<file path="config.mk">
export PLATFORM = ihp-sg13g2
export DESIGN_NAME = contador_secuencia_flat
export DESIGN_NICKNAME = d
export VERILOG_FILES = /design/src/rtl/contador_secuencia_pkg.sv /design/src/rtl/contador_secuencia_if.sv /design/src/rtl/contador_secuencia_secuencia_siguiente.sv /design/src/rtl/contador_secuencia.sv /design/src/flat_wrapper.sv
export SDC_FILE = /design/constraint.sdc
export NUM_CORES = 1
export LEC_CHECK = 0
export BUFFER_PORTS_ARGS = -buffer_cell sg13g2_buf_2
export CORE_AREA = 18 18 81 84
export DETAILED_ROUTE_END_ITERATION = 6
export DIE_AREA = 0 0 99 102
export PLACE_DENSITY = 0.47
export SYNTH_ARGS = -nofsm -noshare
export SYNTH_HDL_FRONTEND = slang
export SYNTH_HIERARCHICAL = 1
export SYNTH_SLANG_ARGS = --single-unit
</file>
<file path="constraint.sdc">
create_clock -name clk -period 1.1 [get_ports clk]
set_clock_uncertainty 0.15 [all_clocks]
set_input_delay 0.165 -clock clk [delete_from_list [all_inputs] [get_ports clk]]
set_output_delay 0.165 -clock clk [all_outputs]
set_load 0.1 [all_outputs]
</file>
<file path="src/rtl/contador_secuencia_pkg.sv">
// ---------------------------------------------------------------------------
// contador_secuencia_pkg
// Shared constants for the arbitrary-sequence counter:
//   - STATE_W / estado_t : width and type of the counter state
//   - S0..S7             : the sequence members, in index order
//   - PRESCALE_MIN/MAX   : legal range of the prescaler parameter
// ---------------------------------------------------------------------------
package contador_secuencia_pkg;

  localparam int STATE_W = 4;

  typedef logic [STATE_W-1:0] estado_t;

  localparam estado_t S0 = 4'd0;
  localparam estado_t S1 = 4'd3;
  localparam estado_t S2 = 4'd5;
  localparam estado_t S3 = 4'd6;
  localparam estado_t S4 = 4'd9;
  localparam estado_t S5 = 4'd10;
  localparam estado_t S6 = 4'd12;
  localparam estado_t S7 = 4'd15;

  localparam int PRESCALE_MIN = 1;
  localparam int PRESCALE_MAX = 16;

endpackage

</file>
<file path="src/rtl/contador_secuencia_if.sv">
// ---------------------------------------------------------------------------
// contador_secuencia_if
// Control/data bundle of the sequence counter.
//   i_en    : count enable (qualifies prescaler advance)
//   i_up    : 1 = forward through the sequence, 0 = backward
//   i_load  : synchronous load of i_d, overrides i_en
//   i_d     : load value (any 4-bit value)
//   o_q     : counter state
//   o_nq    : registered complement of o_q
//   o_wrap  : one-cycle pulse after a sequence wrap
//   o_fuera : o_q is not a sequence member (combinational)
// master drives the controls, slave is the counter.
// ---------------------------------------------------------------------------
interface contador_secuencia_if;
  import contador_secuencia_pkg::*;

  logic    i_en;
  logic    i_up;
  logic    i_load;
  estado_t i_d;
  estado_t o_q;
  estado_t o_nq;
  logic    o_wrap;
  logic    o_fuera;

  modport master (
    output i_en, i_up, i_load, i_d,
    input  o_q, o_nq, o_wrap, o_fuera
  );

  modport slave (
    input  i_en, i_up, i_load, i_d,
    output o_q, o_nq, o_wrap, o_fuera
  );

endinterface

</file>
<file path="src/rtl/contador_secuencia_secuencia_siguiente.sv">
// ---------------------------------------------------------------------------
// secuencia_siguiente
// Combinational next-state logic of the sequence counter.
//   i_cur    : current state
//   i_up     : direction (1 = forward, 0 = backward)
//   o_next   : state after one step
//   o_wrap_n : the step from i_cur in direction i_up wraps the sequence
//   o_fuera  : i_cur is not a sequence member
// Out-of-sequence states recover to the smallest member above them,
// independent of direction, and never flag a wrap.
// ---------------------------------------------------------------------------
module secuencia_siguiente
  import contador_secuencia_pkg::*;
(
  input  estado_t i_cur,
  input  logic    i_up,
  output estado_t o_next,
  output logic    o_wrap_n,
  output logic    o_fuera
);

  // Member successor/predecessor lookup plus recovery mapping; all 16
  // encodings are listed so every state has a defined successor.
  always_comb begin
    o_next   = S0;
    o_wrap_n = 1'b0;
    o_fuera  = 1'b0;
    case (i_cur)
      S0: begin
        o_next   = i_up ? S1 : S7;
        o_wrap_n = ~i_up;
      end
      S1: o_next = i_up ? S2 : S0;
      S2: o_next = i_up ? S3 : S1;
      S3: o_next = i_up ? S4 : S2;
      S4: o_next = i_up ? S5 : S3;
      S5: o_next = i_up ? S6 : S4;
      S6: o_next = i_up ? S7 : S5;
      S7: begin
        o_next   = i_up ? S0 : S6;
        o_wrap_n = i_up;
      end
      4'd1, 4'd2: begin
        o_next  = S1;
        o_fuera = 1'b1;
      end
      4'd4: begin
        o_next  = S2;
        o_fuera = 1'b1;
      end
      4'd7, 4'd8: begin
        o_next  = S4;
        o_fuera = 1'b1;
      end
      4'd11: begin
        o_next  = S6;
        o_fuera = 1'b1;
      end
      4'd13, 4'd14: begin
        o_next  = S7;
        o_fuera = 1'b1;
      end
      default: begin
        o_next   = S0;
        o_wrap_n = 1'b0;
        o_fuera  = 1'b0;
      end
    endcase
  end

endmodule

</file>
<file path="src/rtl/contador_secuencia.sv">
// ---------------------------------------------------------------------------
// contador_secuencia
// State-register stage of the arbitrary-sequence counter
// (0, 3, 5, 6, 9, 10, 12, 15).
//   PRESCALE : enabled cycles per step, 1..16
//   clk      : rising-edge clock
//   nReset   : asynchronous active-low reset
//   bus      : contador_secuencia_if.slave (controls in, Q/nQ/wrap/fuera out)
// Priority: nReset > load > step > hold.
// ---------------------------------------------------------------------------
module contador_secuencia
  import contador_secuencia_pkg::*;
#(
  parameter int PRESCALE = 1
) (
  input  logic                  clk,
  input  logic                  nReset,
  contador_secuencia_if.slave   bus
);

  estado_t r_q;
  estado_t r_nq;
  logic    r_wrap;
  logic    w_step;
  estado_t w_next;
  logic    w_wrapN;
  logic    w_fuera;

  secuencia_siguiente u_siguiente (
    .i_cur    (r_q),
    .i_up     (bus.i_up),
    .o_next   (w_next),
    .o_wrap_n (w_wrapN),
    .o_fuera  (w_fuera)
  );

  if (PRESCALE < PRESCALE_MIN || PRESCALE > PRESCALE_MAX) begin : g_badPrescale
    $error("contador_secuencia: PRESCALE out of range");
  end

  if (PRESCALE == 1) begin : g_noPc
    // Without prescaling every enabled cycle is a step.
    assign w_step = bus.i_en;
  end else begin : g_pc
    localparam int PC_W = $clog2(PRESCALE);
    localparam logic [PC_W-1:0] PC_LAST = PC_W'(PRESCALE - 1);

    logic [PC_W-1:0] r_pc;

    assign w_step = bus.i_en && (r_pc == PC_LAST);

    // Prescaler: load restarts the count so the next step needs a full
    // PRESCALE enabled cycles.
    always_ff @(posedge clk or negedge nReset) begin
      if (!nReset) begin
        r_pc <= '0;
      end else if (bus.i_load) begin
        r_pc <= '0;
      end else if (bus.i_en) begin
        r_pc <= (r_pc == PC_LAST) ? '0 : r_pc + 1'b1;
      end
    end
  end

  // Counter state; nQ is registered from the same source as Q so the two
  // never disagree, and wrap is a single-cycle pulse cleared on every
  // non-step cycle.
  always_ff @(posedge clk or negedge nReset) begin
    if (!nReset) begin
      r_q    <= S0;
      r_nq   <= ~S0;
      r_wrap <= 1'b0;
    end else if (bus.i_load) begin
      r_q    <= bus.i_d;
      r_nq   <= ~bus.i_d;
      r_wrap <= 1'b0;
    end else if (w_step) begin
      r_q    <= w_next;
      r_nq   <= ~w_next;
      r_wrap <= w_wrapN;
    end else begin
      r_wrap <= 1'b0;
    end
  end

  assign bus.o_q     = r_q;
  assign bus.o_nq    = r_nq;
  assign bus.o_wrap  = r_wrap;
  assign bus.o_fuera = w_fuera;

endmodule
</file>
<file path="src/flat_wrapper.sv">
// flat-port wrapper written by rule: the top's interface ports become plain ports
module contador_secuencia_flat import contador_secuencia_pkg::*;
#(
  parameter int PRESCALE = 1
)
  (clk, nReset, bus_i_en, bus_i_up, bus_i_load, bus_i_d, bus_o_q, bus_o_nq, bus_o_wrap, bus_o_fuera);
  contador_secuencia_if bus_i ();
  input  logic clk;
  input  logic nReset;
  input wire logic [$bits(bus_i.i_en)-1:0] bus_i_en;
  input wire logic [$bits(bus_i.i_up)-1:0] bus_i_up;
  input wire logic [$bits(bus_i.i_load)-1:0] bus_i_load;
  input wire logic [$bits(bus_i.i_d)-1:0] bus_i_d;
  output wire logic [$bits(bus_i.o_q)-1:0] bus_o_q;
  output wire logic [$bits(bus_i.o_nq)-1:0] bus_o_nq;
  output wire logic [$bits(bus_i.o_wrap)-1:0] bus_o_wrap;
  output wire logic [$bits(bus_i.o_fuera)-1:0] bus_o_fuera;
  assign bus_i.i_en = bus_i_en;
  assign bus_i.i_up = bus_i_up;
  assign bus_i.i_load = bus_i_load;
  assign bus_i.i_d = bus_i_d;
  assign bus_o_q = bus_i.o_q;
  assign bus_o_nq = bus_i.o_nq;
  assign bus_o_wrap = bus_i.o_wrap;
  assign bus_o_fuera = bus_i.o_fuera;
  contador_secuencia #(.PRESCALE(PRESCALE)) u_core (.clk(clk), .nReset(nReset), .bus(bus_i));
endmodule
</file>
# --- Word level (Yosys, flattened, before mapping) ---
# Cells that the tools add are included.
totals:
  regBits: 9
  inputBits: 9
  out_inout_bits: 10
  word_cells: 44
op_classes:
  n_eq_ne: 15
  muxes: 17
  bitwise_logic: 3
  n_reduce_logical: 6
ops:
  columns: ["operator", "n"]
  rows:
  - ["$pmux 4 s13", 1]
  - ["$eq 4x4->1 const B", 8]
  - ["$mux 4", 8]
  - ["$eq 4x3->1 const B", 4]
  - ["$mux 3", 4]
  - ["$eq 4x2->1 const B", 2]
  - ["$not 4->4", 2]
  - ["$reduce_or 8->1", 1]
  - ["$reduce_or 2->1", 3]
  - ["$eq 4x1->1 const B", 1]
  - ["$logic_not 4->1", 1]
  - ["$mux 1", 3]
  - ["$pmux 1 s2", 1]
  - ["$reduce_bool 2->1", 1]
  - ["$not 1->1", 1]

# --- Depth between registers and ports, before layout ---
# Gate-level depths: netlist of run 1.
logic_depth:
  ltp_word: 6
  ltp_mapped: 6
  depth_no_buf: 5

# --- Cells and area by module ---
# Netlist of run 1, hierarchy kept.
modules_own_cells:
  columns: ["module", "instances", "cells_each", "area_each_um2", "seq_area_each_um2"]
  rows:
  - ["contador_secuencia", 1, 40, 723.9, 440.9]
  - ["secuencia_siguiente", 1, 41, 513.4, 0.0]

# --- Worst setup path before layout of run 1 ---
# Ideal clock, no wire load.
synth_path:
  path_kind: "register -> output"
  start: "reg u_core.r_q[3] (netlist: u_core/bus.o_q[3])"
  end: "out bus_o_fuera"
  arrival_ns: 1.481
  required_time_ns: 0.785
  setup_slack_ns: -0.696
  stages_incl_launch_ff: 4
  n_path_buf: 1
  cell_sequence: "dfrbpq_1 -> buf_8 -> xor2_1 -> xnor2_1"
synth_between:
  elab_chain_len: 3
  elab_cells_between_ends: 10
  cone_classes: "eq/ne (8); mux (1); reduce/logical (1)"
synth_rtl:
  columns: ["item", "line_no", "rtl"]
  rows:
  - ["start: declaration", "contador_secuencia.sv:21", "estado_t r_q;"]
  - ["start signal: assignment", "contador_secuencia.sv:74", "r_q <= bus.i_d;"]
  - ["start signal: assignment", "contador_secuencia.sv:78", "r_q <= w_next;"]
  - ["$eq 4x4->1 (tied with other cells)", "contador_secuencia_secuencia_siguiente.sv:28", "case (i_cur)"]
  - ["$reduce_or 8->1 (no source line) (*)", null, null]
  - ["$mux 1 (*)", "contador_secuencia_secuencia_siguiente.sv:28", null]
  - ["end: declaration", "flat_wrapper.sv:17", "output wire logic [$bits(bus_i.o_fuera)-1:0] bus_o_fuera;"]
# Every way passes the cells marked *; elsewhere a longest branch is shown, timed or not.

# --- Worst setup path after layout of run 1 ---
layout_path:
  start: "reg u_core.r_q[1] (netlist: u_core/bus.o_q[1])"
  end: "out bus_o_fuera"
# The elaborated chain is that of the path after synthesis.

==> impl_metrics.py, run 1 <==
metrics = {
    "worst_setup_path": {
        "cp-startpoint": "u_core/bus.o_q[1]",
        "max_stage_delay_ns": 0.25,
        "arrival_ns": 0.85,
        "start_kind": "register",
        "worstPathCellList": "xnor2_1, xnor2_1, buf_16",
        "critPathRequiredTime_ns": 0.78,
        "r2r_cells": 6,
        "path_max_fanout": 8,
        "r2r-start": "u_core/bus.o_q[3]",
        "path_delay_family": "XOR/XNOR gates",
        "critical_path.endpoint": "bus_o_fuera",
        "rr_endpoint": "u_core/bus.o_nq[0]",
        "crit_top_cell": "xnor2_1",
        "cp.depth": 3,
        "r2r_slack_ns": -0.03,
        "crit_slowest_cell": "dfrbpq_2",
        "critPathCaptureType": "output port",
        "path_class": "register to output port",
        "cp_num_buf_inv": 1,
    },
    "clocking": {
        "clock_latency_ns": 0.16,
        "cts_buffer_depth": 2,
        "cts_tree": "done",
        "hold_buffers": 0,
        "clockRootBuffer": "buf_2",
        "h-tree-depth": 1,
        "cts.clk_slew.worst_paths_ns": 0.05,
        "cts_buffers": 3,
        "cts_num_sinks": 9,
    },
    "layout": {
        "area_growth_pct": 28.9,
        "antenna_cells": 0,
        "final_cells": 118,
        "multiInputGateArea_um2": 619,
        "nets": 128,
        "regArea_um2": 448,
        "n_fill_cell": 270,
        "drive_above_1_share_pct": 34.7,
    },
    "timing": {
        "relSlewSlack_pct": 91.4,
        "drv_fanout": 0,
        "whs_ns": 0.0398,
        "finalWorstSetupSlack_ns": -0.0668,
        "grt_setup_unrepaired": "true",
        "tightest_slew_ns": 0.215,
        "slew_violations": 0,
        "fin_crit_ns": 1.17,
        "finalHoldViolCount": 0,
        "fmax_mhz": 857,
        "period_share_pct": 106,
        "setup_viol": 7,
    },
    "global_route": {
        "use_metal4_pct": 0,
        "grt_pass1_wl_um": 3950,
        "grtUsageTotal_pct": 3.55,
        "metal2_usage_pct": 8.60,
        "busiest_layer": "Metal2",
        "grt_pass1_vias": 728,
        "metal3_usage_pct": 5.83,
        "antenna_found_initial": 0,
        "overflow": 0,
        "grt_max_degree": 9,
    },
    "logic_synthesis": {
        "ys_top_cells_by_area": "dfrbpq_1 36%, buf_8 9.5%, a21oi_1 8.8%, nand2b_1 6.6%, nor2b_1 5.9%",
        "syn-num-nets": 90,
        "synthTopCellsByCount": "12 x a21oi_1, 9 x dfrbpq_1, 9 x nand2b_1",
        "synth_most_common_cell": "a21oi_1",
        "syn_area_um2": 1240,
        "avgSynthCellArea_um2": 15.3,
        "synth_area_leader_cell": "dfrbpq_1",
        "netlist.area_leader.share_pct": 35.6,
        "yosysSeqAreaShare_pct": 35.6,
        "synth_ff_type": "dfrbpq_1",
        "ys_seq_elements": 9,
        "syn_inst": 81,
        "yosysUniqueCellTypes": 24,
        "ys_warn_count": 5,
    },
    "placement": {
        "hpwlAfterDp_um": 1860,
        "dp_cells": 108,
        "place_ws_ns": -0.0273,
        "port-buffer-count": 18,
        "gp_congestion": 0.498,
    },
    "detailed_routing": {
        "drt-total-wl_um": 2300,
        "wl_per_cell_um": 19.5,
        "vias_per_cell": 5.33,
        "via_count": 629,
        "drcViolationCount": 0,
        "drt_pass1_iterations": 3,
        "ant_nets": 0,
        "drt_iter0_drc": 36,
    },
    "power": {
        "power-per-cell-area_nw_per_um2": 719,
        "p_total_uw": 1150,
        "p_leak_uw": 0.159,
        "ir_drop_mv": 7.11,
    },
    "floorplan": {
        "core_area_um2": 4010,
        "fp-row-count": 17,
        "die_y_um": 102,
        "die_w_um": 99,
        "start_util_pct": 30.9,
        "well_tap_count": 0,
        "num_io_pins": 19,
        "dieArea_um2": 10100,
    },
    "run_status": {
        "violations": "negative setup slack",
        "outcome": "finished with violations",
    },
    "hold_path": {
        "hold_path_depth": 3,
        "hp-class": "primary input to register",
    },
    "flow_run": {
        "drv_cap": 0,
    },
}
-- worst min-delay path: stages --
cell and delay [ns]:
buf_2 0.05, nor2b_1 0.04, a21oi_1 0.04
-- report_power, final --
part,internal [uW],switching [uW]
clock,56.9,72.4
sequential,477,18.0
combinational,217,307
total,750,397
-- logic make-up after synthesis --
| logic type | synth area share [%] |
|---|---|
| compound gates | 19.5 |
| xor+xnor | 3.52 |
| buf+inv | 16.0 |
| flops | 35.6 |
| mux | 1.47 |
| simple gates | 23.9 |
-- registers in the layout, summed over array words and instances (netlist names) --
signal and flops:
u_core/bus.o_nq 4, u_core/bus.o_q 4, u_core/bus.o_wrap 1
-- layer usage --
layer | vias up | wire (um)
Metal1 | 353 | -
Metal2 | 274 | 1270
Metal3 | 2 | 1030
Metal4 | 0 | 2
Metal5 | - | 0
-- layout by cell type, fill, tap and decap left out --
master	netlist	final
buf_2	0	22
buf_1	0	12
a21oi_1	12	11
nand2b_1	9	9
nor2b_1	8	8
inv_1	5	6
buf_8	5	6
dfrbpq_1	9	5
nand2_1	4	4
dfrbpq_2	0	4
o21ai_1	4	4
a221oi_1	4	4
and2_1	3	3
nor2_1	3	2
a21oi_2	1	2
nor2_2	1	2
xnor2_1	2	2
nand4_1	2	2
buf_4	0	1
buf_16	1	1
xor2_1	1	1
inv_2	1	1
or2_2	1	1
a22oi_1	1	1
nor4_2	0	1
mux2_1	1	1
a21o_1	1	1
or2_1	1	1
-- area by class of cell --
| cell class | instances | share of cell area [%] |
|---|---|---|
| Timing Repair Buffer | 39 | 28.9 |
| Inverter | 6 | 2.16 |
| Multi-Input combinational cell | 60 | 38.8 |
| Clock inverter | 1 | 0.341 |
| Sequential cell | 9 | 28.1 |
| Clock buffer | 3 | 1.71 |
-- metrics by stage --
stage	setup TNS, ns	cell area [um2]	utilization [%]
detailed placement	-0.0601	1460	36.3
floorplan	-0.926	1240	-
finish	-0.175	1590	39.8
global route	-0.835	1590	39.8
CTS	-0.281	1550	38.6
global placement	-0.0531	1460	36.3
-- how the worst min path moves through the flow --
| stage | from | endpoint | slack [ns] |
|---|---|---|---|
| floorplan | bus_i_load | u_core/bus.o_wrap | 0.07 |
| global placement | u_core/bus.o_nq[2] | u_core/bus.o_nq[2] | 0.15 |
| global route | bus_i_d[0] | u_core/bus.o_q[0] | 0.03 |
| finish | bus_i_d[1] | u_core/bus.o_q[1] | 0.04 |
| detailed placement | u_core/bus.o_nq[0] | u_core/bus.o_nq[0] | 0.15 |
| CTS | bus_i_d[1] | u_core/bus.o_q[1] | 0.04 |
-- repair_timing --
item,4_1_cts,5_1_grt
gates resized for setup,4,7
pin swaps,5,6
setup buffers,6,0
setup endpoints to repair,3,10
gates cloned,0,0
No activity file was read; power rests on OpenSTA's default activity.
==> run 2, diff against run 1 <==
--- a/config.mk
+++ b/config.mk
@@ -10,6 +10,7 @@
 export DETAILED_ROUTE_END_ITERATION = 6
 export DIE_AREA = 0 0 99 102
 export PLACE_DENSITY = 0.47
+export RECOVER_POWER = 25
 export SYNTH_ARGS = -nofsm -noshare
 export SYNTH_HDL_FRONTEND = slang
 export SYNTH_HIERARCHICAL = 1
==> constraint.sdc (replaced) <==
create_clock -name clk -period 1.44 [get_ports clk]
set_clock_uncertainty 0.15 [all_clocks]
set_input_delay 0.216 -clock clk [delete_from_list [all_inputs] [get_ports clk]]
set_output_delay 0.216 -clock clk [all_outputs]
set_load 0.1 [all_outputs]
==> run 2 against run 1 <==
The run now ends clean. Cell count shrank 9.3%. Combinational power shrank 44%. Largest power group is now sequential cells. Sequential power shrank 23%. Largest cell class unchanged. Non-clock buffer count shrank 11. Highest routed layer unchanged. Routed wire length shrank 0.48%.
==> impl_metrics.py, run 2 (synthesized netlist as in run 1, its figures left out) <==
metrics = {
    "timing": {
        "fmax_mhz": 787,
        "relSlewSlack_pct": 91.4,
        "slew_violations": 0,
        "fin_crit_ns": 1.27,
        "period_share_pct": 88.3,
        "grt_setup_unrepaired": "false",
        "finalHoldViolCount": 0,
        "setup_viol": 0,
        "drv_fanout": 0,
        "tightest_slew_ns": 0.216,
    },
    "worst_setup_path": {
        "critPathCaptureType": "output port",
        "r2r_slack_ns": 0.27,
        "arrival_ns": 0.91,
        "critPathRequiredTime_ns": 1.07,
        "path_max_fanout": 8,
        "path_class": "register to output port",
        "critical_path.endpoint": "bus_o_fuera",
        "r2r-start": "u_core/bus.o_q[0]",
        "r2r_cells": 6,
        "cp-startpoint": "u_core/bus.o_q[2]",
        "start_kind": "register",
        "rr_endpoint": "u_core/bus.o_nq[0]",
    },
    "layout": {
        "antenna_cells": 0,
        "final_common_cell": "buf_2",
        "layout_common_cells": "20 x buf_2, 12 x a21oi_1, 11 x buf_1",
        "n_fill_cell": 284,
        "drive_above_1_share_pct": 26.2,
        "area_growth_pct": 8.94,
        "nets": 117,
        "final_util_pct": 33.6,
    },
    "global_route": {
        "metal2_usage_pct": 8.74,
        "busiest_layer": "Metal2",
        "use_metal4_pct": 0,
        "metal3_usage_pct": 5.65,
        "overflow": 0,
        "grtUsageTotal_pct": 3.53,
        "grt_pass1_vias": 665,
        "antenna_found_initial": 0,
        "grt_pass1_wl_um": 3940,
        "grt_max_degree": 9,
    },
    "floorplan": {
        "fp-row-count": 17,
        "dieArea_um2": 10100,
        "die_y_um": 102,
        "die_w_um": 99,
        "num_io_pins": 19,
        "well_tap_count": 0,
        "core_area_um2": 4010,
        "start_util_pct": 30.9,
    },
    "detailed_routing": {
        "vias_per_cell": 5.92,
        "drcViolationCount": 0,
        "drt-total-wl_um": 2290,
        "wl_per_cell_um": 21.4,
        "via_count": 633,
        "ant_nets": 0,
        "drt_iter0_drc": 33,
        "drt_pass1_iterations": 4,
    },
    "clocking": {
        "clockRootBuffer": "buf_2",
        "cts_tree": "done",
        "cts_resized": 0,
        "hold_buffers": 0,
        "cts.clk_slew.worst_paths_ns": 0.06,
        "cts_buffers": 3,
        "h-tree-depth": 1,
        "cts_num_sinks": 9,
        "cts_buffer_depth": 2,
        "clock_latency_ns": 0.16,
        "post-cts-setup-buffer-count": 0,
    },
    "hold_path": {
        "hp-class": "primary input to register",
    },
    "power": {
        "power-per-cell-area_nw_per_um2": 576,
        "p_leak_uw": 0.169,
        "p_total_uw": 777,
        "ir_drop_mv": 3.59,
    },
    "run_status": {
        "outcome": "finished, final reports clean",
    },
    "flow_run": {
        "drv_cap": 0,
    },
    "placement": {
        "gp_congestion": 0.514,
        "port-buffer-count": 18,
        "hpwlAfterDp_um": 1840,
    },
}
## run 2: layer usage
layer	part of all wire [%]	routed length (um)
Metal2	54	1220
Metal4	0.70	16
Metal5	0	0
Metal3	46	1040
## run 2: how the worst min path moves through the flow
| stage | start | to | cells past startpoint |
|---|---|---|---|
| final | bus_i_d[0] | u_core/bus.o_q[0] | 3 |
| after global placement | u_core/bus.o_nq[3] | u_core/bus.o_nq[3] | 2 |
| after detailed placement | u_core/bus.o_nq[0] | u_core/bus.o_nq[0] | 2 |
| after floorplan | bus_i_load | u_core/bus.o_wrap | 1 |
| after global routing | bus_i_d[0] | u_core/bus.o_q[0] | 3 |
| after CTS | bus_i_d[3] | u_core/bus.o_q[3] | 3 |
## run 2: cell type report
class                   instances  area [um2]  share of cell area (%)
clock buffers                   3        27.2                    2.02
clock inverters                 1        5.44                   0.404
inverters                       6        34.5                    2.56
multi-input cells              60         599                    44.4
flip-flops and latches          9         448                    33.2
repair buffers                 28         234                    17.4
## run 2: where the power goes
part	switching (uW)	internal [uW]
clock	56.3	43.5
sequential	19.0	364
combinational	212	81.8
total	287	489
## run 2: critical path: stages, from the launching register on
cell and delay, ns:
dfrbpq_2 0.24, xor2_1 0.16, xnor2_1 0.11, buf_2 0.23
## run 2: metrics by stage
step,TNS (ns),instance area [um2],hold slack (ns),std cells,setup WS (ns)
after floorplan,-0.199,1240,0.122,81,-0.199
after global placement,0,1320,0.146,103,0.217
after detailed placement,0,1320,0.146,103,0.226
after CTS,0,1350,0.0898,107,0.150
after global routing,0,1350,0.0854,107,0.0857
final,0,1350,0.0940,107,0.169
==> run 3, diff against run 2 <==
--- a/config.mk
+++ b/config.mk
@@ -5,6 +5,7 @@
 export SDC_FILE = /design/constraint.sdc
 export NUM_CORES = 1
 export LEC_CHECK = 0
+export ABC_AREA = 1
 export BUFFER_PORTS_ARGS = -buffer_cell sg13g2_buf_2
 export CORE_AREA = 18 18 81 84
 export DETAILED_ROUTE_END_ITERATION = 6
==> run 3 against run 2 <==
Synthesized cell count increased by 33%. Largest cell class unchanged. Clock power about the same. Non-clock buffer count decreased by 9. Global-route usage increased by 0.29 points. Fmax decreased by 4.1%. Worst setup slack got worse by 0.054 ns. Register-to-register slack about the same. Flip-flop and latch count unchanged. Combinational power increased by 23%. Critical path type unchanged. Largest power group unchanged. Via count increased by 11%.
==> impl_metrics.py, run 3 <==
metrics = {
    "detailed_routing": {
        "drt_pass1_iterations": 4,
        "wl_metal3_um": 1140,
        "drt-total-wl_um": 2600,
        "wl_metal4_um": 17,
        "wl_metal2_um": 1450,
        "wl_per_cell_um": 19.8,
        "via_count": 703,
        "drcViolationCount": 0,
        "ant_nets": 0,
        "drt_iter0_drc": 29,
        "vias_per_cell": 5.37,
    },
    "timing": {
        "tightest_slew_ns": 0.215,
        "finalHoldViolCount": 0,
        "period_share_pct": 92.0,
        "slew_violations": 0,
        "drv_fanout": 0,
        "setup_viol": 0,
        "fmax_mhz": 754,
        "grt_setup_unrepaired": "false",
        "relSlewSlack_pct": 91.4,
        "fin_crit_ns": 1.33,
    },
    "floorplan": {
        "start_util_pct": 30.8,
        "well_tap_count": 0,
        "dieArea_um2": 10100,
        "core_area_um2": 4010,
        "die_y_um": 102,
        "die_w_um": 99,
        "fp-row-count": 17,
        "num_io_pins": 19,
    },
    "layout": {
        "final_util_pct": 36.2,
        "drive_above_1_share_pct": 28.2,
        "final_common_cell": "nand2_1",
        "area_growth_pct": 17.5,
        "nets": 141,
        "antenna_cells": 0,
        "layout_common_cells": "35 x nand2_1, 19 x buf_2, 18 x nand3_1",
        "n_fill_cell": 288,
    },
    "worst_setup_path": {
        "r2r_slack_ns": 0.27,
        "arrival_ns": 0.96,
        "r2r-start": "u_core/bus.o_q[1]",
        "critical_path.endpoint": "bus_o_fuera",
        "cp-startpoint": "u_core/bus.o_q[1]",
        "path_class": "register to output port",
        "critPathRequiredTime_ns": 1.07,
        "start_kind": "register",
        "rr_endpoint": "u_core/bus.o_q[3]",
        "critPathCaptureType": "output port",
        "path_max_fanout": 7,
        "r2r_cells": 9,
    },
    "power": {
        "p_clk_share_pct": 11.8,
        "seq_power_share_pct": 46.7,
        "p_switching_uw": 354,
        "p_total_uw": 871,
        "power-per-cell-area_nw_per_um2": 601,
        "ir_drop_mv": 2.79,
        "switching_share_pct": 40.6,
        "cell_internal_pwr_uw": 517,
        "p_leak_uw": 0.161,
        "p_comb_share_pct": 41.5,
    },
    "flow_run": {
        "drv_cap": 0,
    },
    "hold_path": {
        "hp-class": "primary input to register",
    },
    "logic_synthesis": {
        "ys_seq_elements": 9,
        "syn_inst": 108,
        "syn_area_um2": 1230,
        "netlist.area_leader.share_pct": 35.7,
        "synth_area_leader_cell": "dfrbpq_1",
        "synth_most_common_cell": "nand2_1",
        "synthTopCellsByCount": "35 x nand2_1, 18 x nand3_1, 13 x inv_1",
        "yosysUniqueCellTypes": 14,
        "syn-num-nets": 117,
        "synth_ff_type": "dfrbpq_1",
        "avgSynthCellArea_um2": 11.4,
        "yosysSeqAreaShare_pct": 35.7,
        "ys_top_cells_by_area": "dfrbpq_1 36%, nand2_1 21%, nand3_1 13%, nor2_1 6.5%, inv_1 5.7%",
        "ys_warn_count": 5,
    },
    "clocking": {
        "cts_buffer_depth": 2,
        "hold_buffers": 0,
        "cts_buffers": 3,
        "clockRootBuffer": "buf_2",
        "h-tree-depth": 1,
        "cts_tree": "done",
        "clock_latency_ns": 0.16,
        "cts_num_sinks": 9,
        "cts.clk_slew.worst_paths_ns": 0.06,
    },
    "global_route": {
        "overflow": 0,
        "grtUsageTotal_pct": 3.82,
        "grt_max_degree": 9,
        "grt_pass1_wl_um": 4280,
        "grt_pass1_vias": 712,
        "antenna_found_initial": 0,
    },
    "run_status": {
        "outcome": "finished, final reports clean",
    },
    "placement": {
        "gp_congestion": 0.484,
        "hpwlAfterDp_um": 2180,
        "port-buffer-count": 18,
    },
}
## run 3: cell types whose count changed in the layout (fill, tap and decap cells not counted), sizes merged, moves of 3 or more
cell / delta
a221oi: -4
nand2b: -8
and2: -3
nor2: +10
a21oi: -12
buf: -9
nand2: +37
inv: +10
nor2b: -6
nand3: +18
## run 3: worst min path at each step
stage | startpoint | end | slack, ns | depth (start not counted)
global route | bus_i_en | u_core/bus.o_wrap | 0.09 | 2
CTS | nReset | u_core/bus.o_wrap | 0.1 | 1
detailed placement | u_core/bus.o_nq[3] | u_core/bus.o_nq[3] | 0.15 | 2
finish | bus_i_en | u_core/bus.o_wrap | 0.10 | 2
floorplan | u_core/bus.o_nq[0] | u_core/bus.o_nq[0] | 0.14 | 2
global placement | u_core/bus.o_nq[1] | u_core/bus.o_nq[1] | 0.15 | 2
## run 3: power groups by stage
stage / Combinational (uW) / Sequential, uW / Clock [uW]
after floorplan: 220 / 468 / 0
after global placement: 363 / 412 / 0
after detailed placement: 360 / 413 / 0
after CTS: 360 / 407 / 107
after global routing: 391 / 411 / 120
final: 362 / 407 / 103
## run 3: kinds of logic after synthesis
| kind of cell | count (synthesis) | share of synthesized area (%) |
|---|---|---|
| and+or+nand+nor | 78 | 52.5 |
| buffers and inverters | 16 | 8.09 |
| DFF | 9 | 35.7 |
| AOI/OAI and AO/OA | 5 | 3.68 |
## run 3: per-stage QoR
step / setup slack, ns / hold WS (ns) / setup TNS (ns) / std cells / instance area, um2
2_1_floorplan: -0.0562 / 0.135 / -0.0562 / 108 / 1240
3_3_place_gp: 0.238 / 0.150 / 0 / 127 / 1410
3_5_place_dp: 0.257 / 0.154 / 0 / 127 / 1410
4_1_cts: 0.0596 / 0.0962 / 0 / 131 / 1450
5_1_grt: 0.0208 / 0.0911 / 0 / 131 / 1450
6_report: 0.115 / 0.102 / 0 / 131 / 1450
## run 3: routing by layer
metal | vias to the layer above | GRT usage [%] | share of wire, %
Metal4 | 0 | 0 | 0.65
Metal3 | 8 | 6.21 | 44
Metal2 | 305 | 9.36 | 56
Metal1 | 390 | - | -
Metal5 | - | 0 | 0
## run 3: timing repair
item,in CTS,in global routing
setup buffers,0,0
setup endpoints to repair,0,1
resized for setup,0,1
## run 3: area by class of cell
type | instances | area [um2] | area share [%]
inverters | 16 | 102 | 7.01
multi-input cells | 83 | 693 | 47.8
repair buffers | 19 | 174 | 12.0
clock buffers | 3 | 27.2 | 1.88
clock inverters | 1 | 5.44 | 0.375
flip-flops and latches | 9 | 448 | 30.9
## run 3: critical path, stage by stage (launching register included)
cell and delay, ns:
dfrbpq_2 0.25, inv_2 0.04, nand2_2 0.05, nand2_2 0.08, nand2_2 0.05, nand2_2 0.06, nor2b_1 0.06, nand2b_1 0.06
buf_4 0.14
